## src/rtl/operand_fetch.sv

```systemverilog
// operand_fetch: register-read stage with a per-register pending-write scoreboard, RAW stall and
// one valid/ready output slot. Define OPFETCH_WB_BYPASS_EN to forward the same-cycle writeback.
module operand_fetch #(
    parameter int XLEN      = 64,
    parameter int PAYLOAD_W = 32,
    parameter int PEND_W    = 2
) (
    input  logic                 clk,
    input  logic                 rst,
    input  logic                 in_valid,
    output logic                 in_ready,
    input  logic [4:0]           in_rs1,
    input  logic [4:0]           in_rs2,
    input  logic [4:0]           in_rd,
    input  logic                 in_rd_we,
    input  logic [PAYLOAD_W-1:0] in_payload,
    output logic [4:0]           ra1,
    output logic [4:0]           ra2,
    input  logic [XLEN-1:0]      rd1,
    input  logic [XLEN-1:0]      rd2,
    input  logic                 wb_we,
    input  logic [4:0]           wb_wa,
    input  logic [XLEN-1:0]      wb_wd,
    input  logic                 flush,
    output logic                 out_valid,
    input  logic                 out_ready,
    output logic [XLEN-1:0]      out_op1,
    output logic [XLEN-1:0]      out_op2,
    output logic [4:0]           out_rd,
    output logic                 out_rd_we,
    output logic [PAYLOAD_W-1:0] out_payload
);
    localparam logic [PEND_W-1:0] PEND_MAX = '1;
`ifdef OPFETCH_WB_BYPASS_EN
    localparam logic [PEND_W-1:0] PEND_ONE = PEND_W'(1);
`endif

    logic [PEND_W-1:0]    pend_q [32];
    logic [PEND_W-1:0]    pend_d [32];
    logic                 out_valid_q, out_valid_d;
    logic [XLEN-1:0]      out_op1_q, out_op1_d;
    logic [XLEN-1:0]      out_op2_q, out_op2_d;
    logic [4:0]           out_rd_q, out_rd_d;
    logic                 out_rd_we_q, out_rd_we_d;
    logic [PAYLOAD_W-1:0] out_payload_q, out_payload_d;

    logic            slot_free, haz1, haz2, cnt_full, ready_c, accept;
    logic [XLEN-1:0] op1_sel, op2_sel;
    logic [31:0]     inc_vec, dec_vec;

    assign ra1 = in_rs1;
    assign ra2 = in_rs2;

`ifndef OPFETCH_WB_BYPASS_EN
    logic unused_wb_wd;
    assign unused_wb_wd = ^wb_wd;
`endif

    // Issue decision: slot availability, RAW hazards and counter saturation
    always_comb begin
        slot_free = !out_valid_q || out_ready;
        haz1      = (in_rs1 != 5'd0) && (pend_q[in_rs1] != '0);
        haz2      = (in_rs2 != 5'd0) && (pend_q[in_rs2] != '0);
        op1_sel   = (in_rs1 == 5'd0) ? '0 : rd1;
        op2_sel   = (in_rs2 == 5'd0) ? '0 : rd2;
`ifdef OPFETCH_WB_BYPASS_EN
        // The last outstanding write landing this cycle is forwarded, so it is not a hazard.
        if (pend_q[in_rs1] == PEND_ONE && wb_we && wb_wa == in_rs1) haz1 = 1'b0;
        if (pend_q[in_rs2] == PEND_ONE && wb_we && wb_wa == in_rs2) haz2 = 1'b0;
        if (in_rs1 != 5'd0 && wb_we && wb_wa == in_rs1) op1_sel = wb_wd;
        if (in_rs2 != 5'd0 && wb_we && wb_wa == in_rs2) op2_sel = wb_wd;
`endif
        cnt_full = in_rd_we && (in_rd != 5'd0) && (pend_q[in_rd] == PEND_MAX)
                   && !(wb_we && wb_wa == in_rd);
        ready_c  = slot_free && !haz1 && !haz2 && !cnt_full && !flush;
        accept   = in_valid && ready_c;
    end

    assign in_ready = ready_c;

    always_comb begin
        out_valid_d   = out_valid_q;
        out_op1_d     = out_op1_q;
        out_op2_d     = out_op2_q;
        out_rd_d      = out_rd_q;
        out_rd_we_d   = out_rd_we_q;
        out_payload_d = out_payload_q;
        if (flush) begin
            out_valid_d = 1'b0;
        end else if (accept) begin
            out_valid_d   = 1'b1;
            out_op1_d     = op1_sel;
            out_op2_d     = op2_sel;
            out_rd_d      = in_rd;
            out_rd_we_d   = in_rd_we && (in_rd != 5'd0);
            out_payload_d = in_payload;
        end else if (out_ready) begin
            out_valid_d = 1'b0;
        end
    end

    // Scoreboard: simultaneous issue and writeback to one register cancel out
    always_comb begin
        inc_vec = '0;
        dec_vec = '0;
        for (int i = 0; i < 32; i++) begin
            pend_d[i] = pend_q[i];
            if (i != 0) begin
                inc_vec[i] = accept && in_rd_we && (in_rd == 5'(i));
                dec_vec[i] = wb_we && (wb_wa == 5'(i)) && (pend_q[i] != '0);
            end
            if (flush) begin
                pend_d[i] = '0;
            end else if (inc_vec[i] && !dec_vec[i]) begin
                pend_d[i] = pend_q[i] + 1'b1;
            end else if (dec_vec[i] && !inc_vec[i]) begin
                pend_d[i] = pend_q[i] - 1'b1;
            end
        end
    end

    always_ff @(posedge clk) begin
        if (rst) begin
            out_valid_q   <= 1'b0;
            out_op1_q     <= '0;
            out_op2_q     <= '0;
            out_rd_q      <= '0;
            out_rd_we_q   <= 1'b0;
            out_payload_q <= '0;
            for (int i = 0; i < 32; i++) pend_q[i] <= '0;
        end else begin
            assert (flush || !wb_we || wb_wa == 5'd0 || pend_q[wb_wa] != '0)
                else $error("operand_fetch: writeback to x%0d with no pending write", wb_wa);
            out_valid_q   <= out_valid_d;
            out_op1_q     <= out_op1_d;
            out_op2_q     <= out_op2_d;
            out_rd_q      <= out_rd_d;
            out_rd_we_q   <= out_rd_we_d;
            out_payload_q <= out_payload_d;
            for (int i = 0; i < 32; i++) pend_q[i] <= pend_d[i];
        end
    end

    assign out_valid   = out_valid_q;
    assign out_op1     = out_op1_q;
    assign out_op2     = out_op2_q;
    assign out_rd      = out_rd_q;
    assign out_rd_we   = out_rd_we_q;
    assign out_payload = out_payload_q;
endmodule
```

## config.mk

```make
export PLATFORM = ihp-sg13g2
export DESIGN_NAME = operand_fetch
export DESIGN_NICKNAME = d
export VERILOG_FILES = /design/src/rtl/operand_fetch.sv
export SDC_FILE = /design/constraint.sdc
export NUM_CORES = 1
export LEC_CHECK = 0
export ABC_AREA = 1
export ABC_CLOCK_PERIOD_IN_PS = 2750
export BUFFER_PORTS_ARGS = -buffer_cell sg13g2_buf_2
export CORE_ASPECT_RATIO = 1.75
export CORE_UTILIZATION = 44
export DETAILED_ROUTE_END_ITERATION = 8
export PLACE_DENSITY = 0.7
export SETUP_SLACK_MARGIN = 0.1
export SLEW_MARGIN = 20
export SYNTH_ARGS = -nofsm -noshare
export SYNTH_HDL_FRONTEND = slang
export SYNTH_SLANG_ARGS = --single-unit
```

## constraint.sdc

```tcl
create_clock -name clk -period 2.75 [get_ports clk]
set_clock_uncertainty 0.1 [all_clocks]
set_input_delay 0.4125 -clock clk [delete_from_list [all_inputs] [get_ports clk]]
set_output_delay 0.4125 -clock clk [all_outputs]
set_load 0.05 [all_outputs]
```

==> qor_table.md <==
| Group | Metric | This run |
|---|---|---|
| sta | Unrepaired setup endpoints after global routing | no |
| clock network | Post-CTS setup buffer count | 0 |
| clock network | CTS max path bufs | 3 |
| min path | Worst Min Path Start | out_payload[8] |
| clock network | CTS Root Cell | sg13g2_buf_16 |
| status | Outcome | finished, final reports clean |
| sta | Final hold viol count | 0 |
| setup path | Max incr delay on CP | 210 ps |
| clock network | Clock latency of the later-clocked register in the worst-skew pair | 260 ps |
| power | IR Drop Worst-Case VDD | 10.5 mV |
| placed design | Sum of net half-perimeters after detailed placement | 54900 um |
| floorplanning | Vertical extent of the die | 342 um |
| synthesis | Average size of a mapped cell | 13.7 um^2 |
| synthesis | Synthesized netlist cell count | 1731 |
| synthesis | Count of cell types in the netlist | 27 |
| setup path | Reg-to-reg slack, setup | 480 ps |
| finish | Fill cell instance count of the final layout | 3007 |
| clock network | TritonCTS Buffers | 38 |
| synthesis | Warnings, synthesis | 1 |
| floorplanning | Die footprint | 71800 um^2 |
| placed design | Setup slack at placement | 126 ps |
| detailed routing | Drt pass-1 iters | 5 |
| sta | Number of pins with negative max-slew slack in the final report | 0 |
| placed design | PortBufs | 364 |
| setup path | Worst Path Max Fanout | 8 |
| synthesis | Leading post-synthesis cells by cell area | sg13g2_dfrbpq_1 (47%), sg13g2_nor2_1 (9.5%), sg13g2_a21oi_1 (9.3%) |
| sta | Pins over their fanout limit | 0 |
| detailed routing | WL final | 65500 um |
| synthesis | Area share of the leading cell type in the synthesized netlist | 0.475 |
| clock network | CTS tree | built |
| setup path | R2R Path End | pend_q[21][1] |
| sta | Final critical-path required period | 2380 ps |
| detailed routing | Average wire per standard cell | 27.1 um |
| finish | Proportion of layout cells with a drive suffix above 1 | 0.193 |
| detailed routing | Routed via count | 13800 |
| detailed routing | Metal4 wire len | 4750 um |
| global routing | Initial antenna violation count | 0 |
| global routing | Vias in the first global route | 12800 |
| synthesis | Dominant cell type by area after synthesis | sg13g2_dfrbpq_1 |
| sta | F_max | 0.421 GHz |
| placed design | Post-place instance area | 29100 um^2 |
| finish | Post-layout instance area | 30900 um^2 |
| sta | Worst hold slack | 182 ps |
| clock network | Total of cells resized after clock tree synthesis | 0 |
| finish | Antenna diode instance count | 0 |
| detailed routing | DRT antenna net count | 0 |
| flow run | Number of violations of the max-capacitance limit | 0 |
| setup path | Slowest library cell on the worst path | sg13g2_buf_1 |
| floorplanning | Tapcells | 0 |
| power | Pwr Density | 288 nW/um^2 |
| synthesis | Share of synthesized area occupied by flip-flops and latches | 0.475 |
| floorplanning | I/O pin cnt | 429 |
| detailed routing | DRC Markers | 0 |
| clock network | H-tree levels | 3 |
| synthesis | Post-synthesis instance area | 23600 um^2 |
| synthesis | Yosys reg bits | 229 |
| setup path | Most common cell type on the critical path | sg13g2_nand3_1 |
| global routing | First-pass GRT wire length | 95900 um |
| setup path | Ordered list of cells on the worst path | buf_2 > inv_4 > nor2_1 > buf_2 > nand3_1 > nand3_1 > nor2_1 > nand2_1 > nand3_1 > nand2_1 > nand2_1 > nand3_1 > buf_1 > buf_1 > buf_1 > o21ai_1 > a21oi_1 |
| floorplanning | Placeable core area | 52800 um^2 |
| min path | Hold Crit Depth | 2 |
| detailed routing | Total routed wire length on the Metal2 layer | 33000 um |
| finish | Count of nets after finishing | 2669 |
| clock network | Clock Pin Slew Worst Setup and Hold Paths | 20 ps |
| setup path | Critical R2R Launch | pend_q[20][0] |
| clock network | Sink count of the clock tree | 229 |
| synthesis | Prevailing post-synth register cell | sg13g2_dfrbpq_1 |
| setup path | Combined buffer and inverter count along the critical path | 6 |
| setup path | Crit path arrival time | 2410 ps |
| power | Leakage power summed over all cells | 1510 nW |
| floorplanning | FP Rows | 80 |
| setup path | Cell family with the largest share of critical-path delay | buffers and inverters |
| setup path | Category of the worst setup path launch point | input pin |
| synthesis | Synth cell count leaders | sg13g2_nor2_1 (309), sg13g2_nand2_1 (267), sg13g2_a21oi_1 (242) |
| sta | Pin slew with the least headroom to its limit | 435 ps |
| global routing | Global-route usage over all layers | 0.118 |
| floorplanning | Initial Utilization | 0.447 |
| setup path | Setup crit end kind | flop |
| min path | Hold Path End | out_payload[8] |
| min path | Class of the worst hold path | flop to flop |
| placed design | Final weighted congestion of routability-driven global placement | 0.645 |
| detailed routing | Iter 0 DRT Violations | 1169 |
| detailed routing | Via density per instance | 5.71 |
| global routing | Grt ovf | 0 |
| clock network | Hold-fix buffers, CTS | 0 |
| sta | Final worst path period share | 0.864 |
| global routing | Largest net degree at the start of global routing | 9 |
| sta | Worst rel slew slack | 0.827 |
| setup path | Depth of the worst register-to-register path | 17 |
| finish | Growth of design area from synthesis to finish | 30.9% |
| sta | Post-route worst setup slack | 374 ps |
| detailed routing | Wire length on Metal3 | 27700 um |
| floorplanning | Floorplan die width | 210 um |
| sta | TNS Setup | 0 ps |
| synthesis | Cell with the most instances after synthesis | sg13g2_nor2_1 |
| sta | Number of failing setup endpoints in the final timing report | 0 |
| setup path | Kind of critical path | input pin to flop |
| setup path | Critical Path RT | 2790 ps |
==> tightest hold or removal path: stages, from the launching register on <==
cell             delay (ps)
sg13g2_dfrbpq_1         170
sg13g2_inv_1             30
sg13g2_a21oi_1           50
==> routing by layer <==
metal / share of wire / global-route usage
Metal5: 0.00035 / 0
Metal4: 0.073 / 0.00929
Metal3: 0.42 / 0.171
Metal2: 0.50 / 0.309
==> cells in the final DEF, fill, tap and decap left out, types with 9 or more instances in the layout <==
cell type	instances
sg13g2_tiehi	229
sg13g2_o21ai_1	44
sg13g2_nor3_1	159
sg13g2_nand3b_1	13
sg13g2_buf_8	14
sg13g2_buf_2	387
sg13g2_xnor2_1	20
sg13g2_nand2_1	267
sg13g2_xor2_1	16
sg13g2_nor2_2	9
sg13g2_buf_1	121
sg13g2_nor2_1	309
sg13g2_a21oi_1	242
sg13g2_nand2b_1	19
sg13g2_buf_16	41
sg13g2_dfrbpq_1	229
sg13g2_inv_1	131
sg13g2_nand3_1	121
sg13g2_nor2b_1	23
==> stage by stage <==
stage,power [W],util,instances
finish,0.00893,0.586,2420
global route,0.00915,0.586,2420
CTS,0.00894,0.586,2420
detailed placement,0.00570,0.550,2378
global placement,0.00568,0.550,2378
floorplan,0.00533,-,1959
==> state kept, by name (all words and copies together) (netlist names) <==
register	flops
out_rd_we	1
out_payload	32
out_rd	5
pend_q	62
out_op1	64
out_op2	64
out_valid	1
==> how the worst max path moves through the flow <==
| stage | startpoint | endpoint | cells past startpoint |
|---|---|---|---|
| after floorplan | in_rd[0] | pend_q[23][0] | 20 |
| after global placement | in_rd[1] | out_op1[36] | 19 |
| after detailed placement | in_rd[1] | out_op2[13] | 18 |
| after CTS | in_rd[1] | out_op2[24] | 17 |
| after global routing | in_rd[0] | out_payload[30] | 20 |
| final | in_rd[1] | out_payload[30] | 17 |
==> report_power, final <==
part | switching (W) | total, W | internal, W
Combinational | 0.000644 | 0.000927 | 0.000283
Sequential | 0.0000446 | 0.00475 | 0.00470
Clock | 0.00105 | 0.00325 | 0.00219
Total | 0.00174 | 0.00893 | 0.00718
==> final cells by class <==
type,instances,area (um^2),area share
Multi-Input combinational cell,1257,10600,0.344
Clock buffer,42,1880,0.0609
Tie cell,229,1660,0.0537
Timing Repair Buffer,526,4770,0.154
Inverter,137,764,0.0247
Sequential cell,229,11200,0.363
==> kinds of logic after synthesis <==
logic type | synth area share
other | 0.000307
DFF | 0.475
buffers and inverters | 0.0747
xor gates and xnor gates | 0.0221
AOI/OAI and AO/OA | 0.112
and+or+nand+nor | 0.316
No activity file was read; power rests on OpenSTA's default activity.
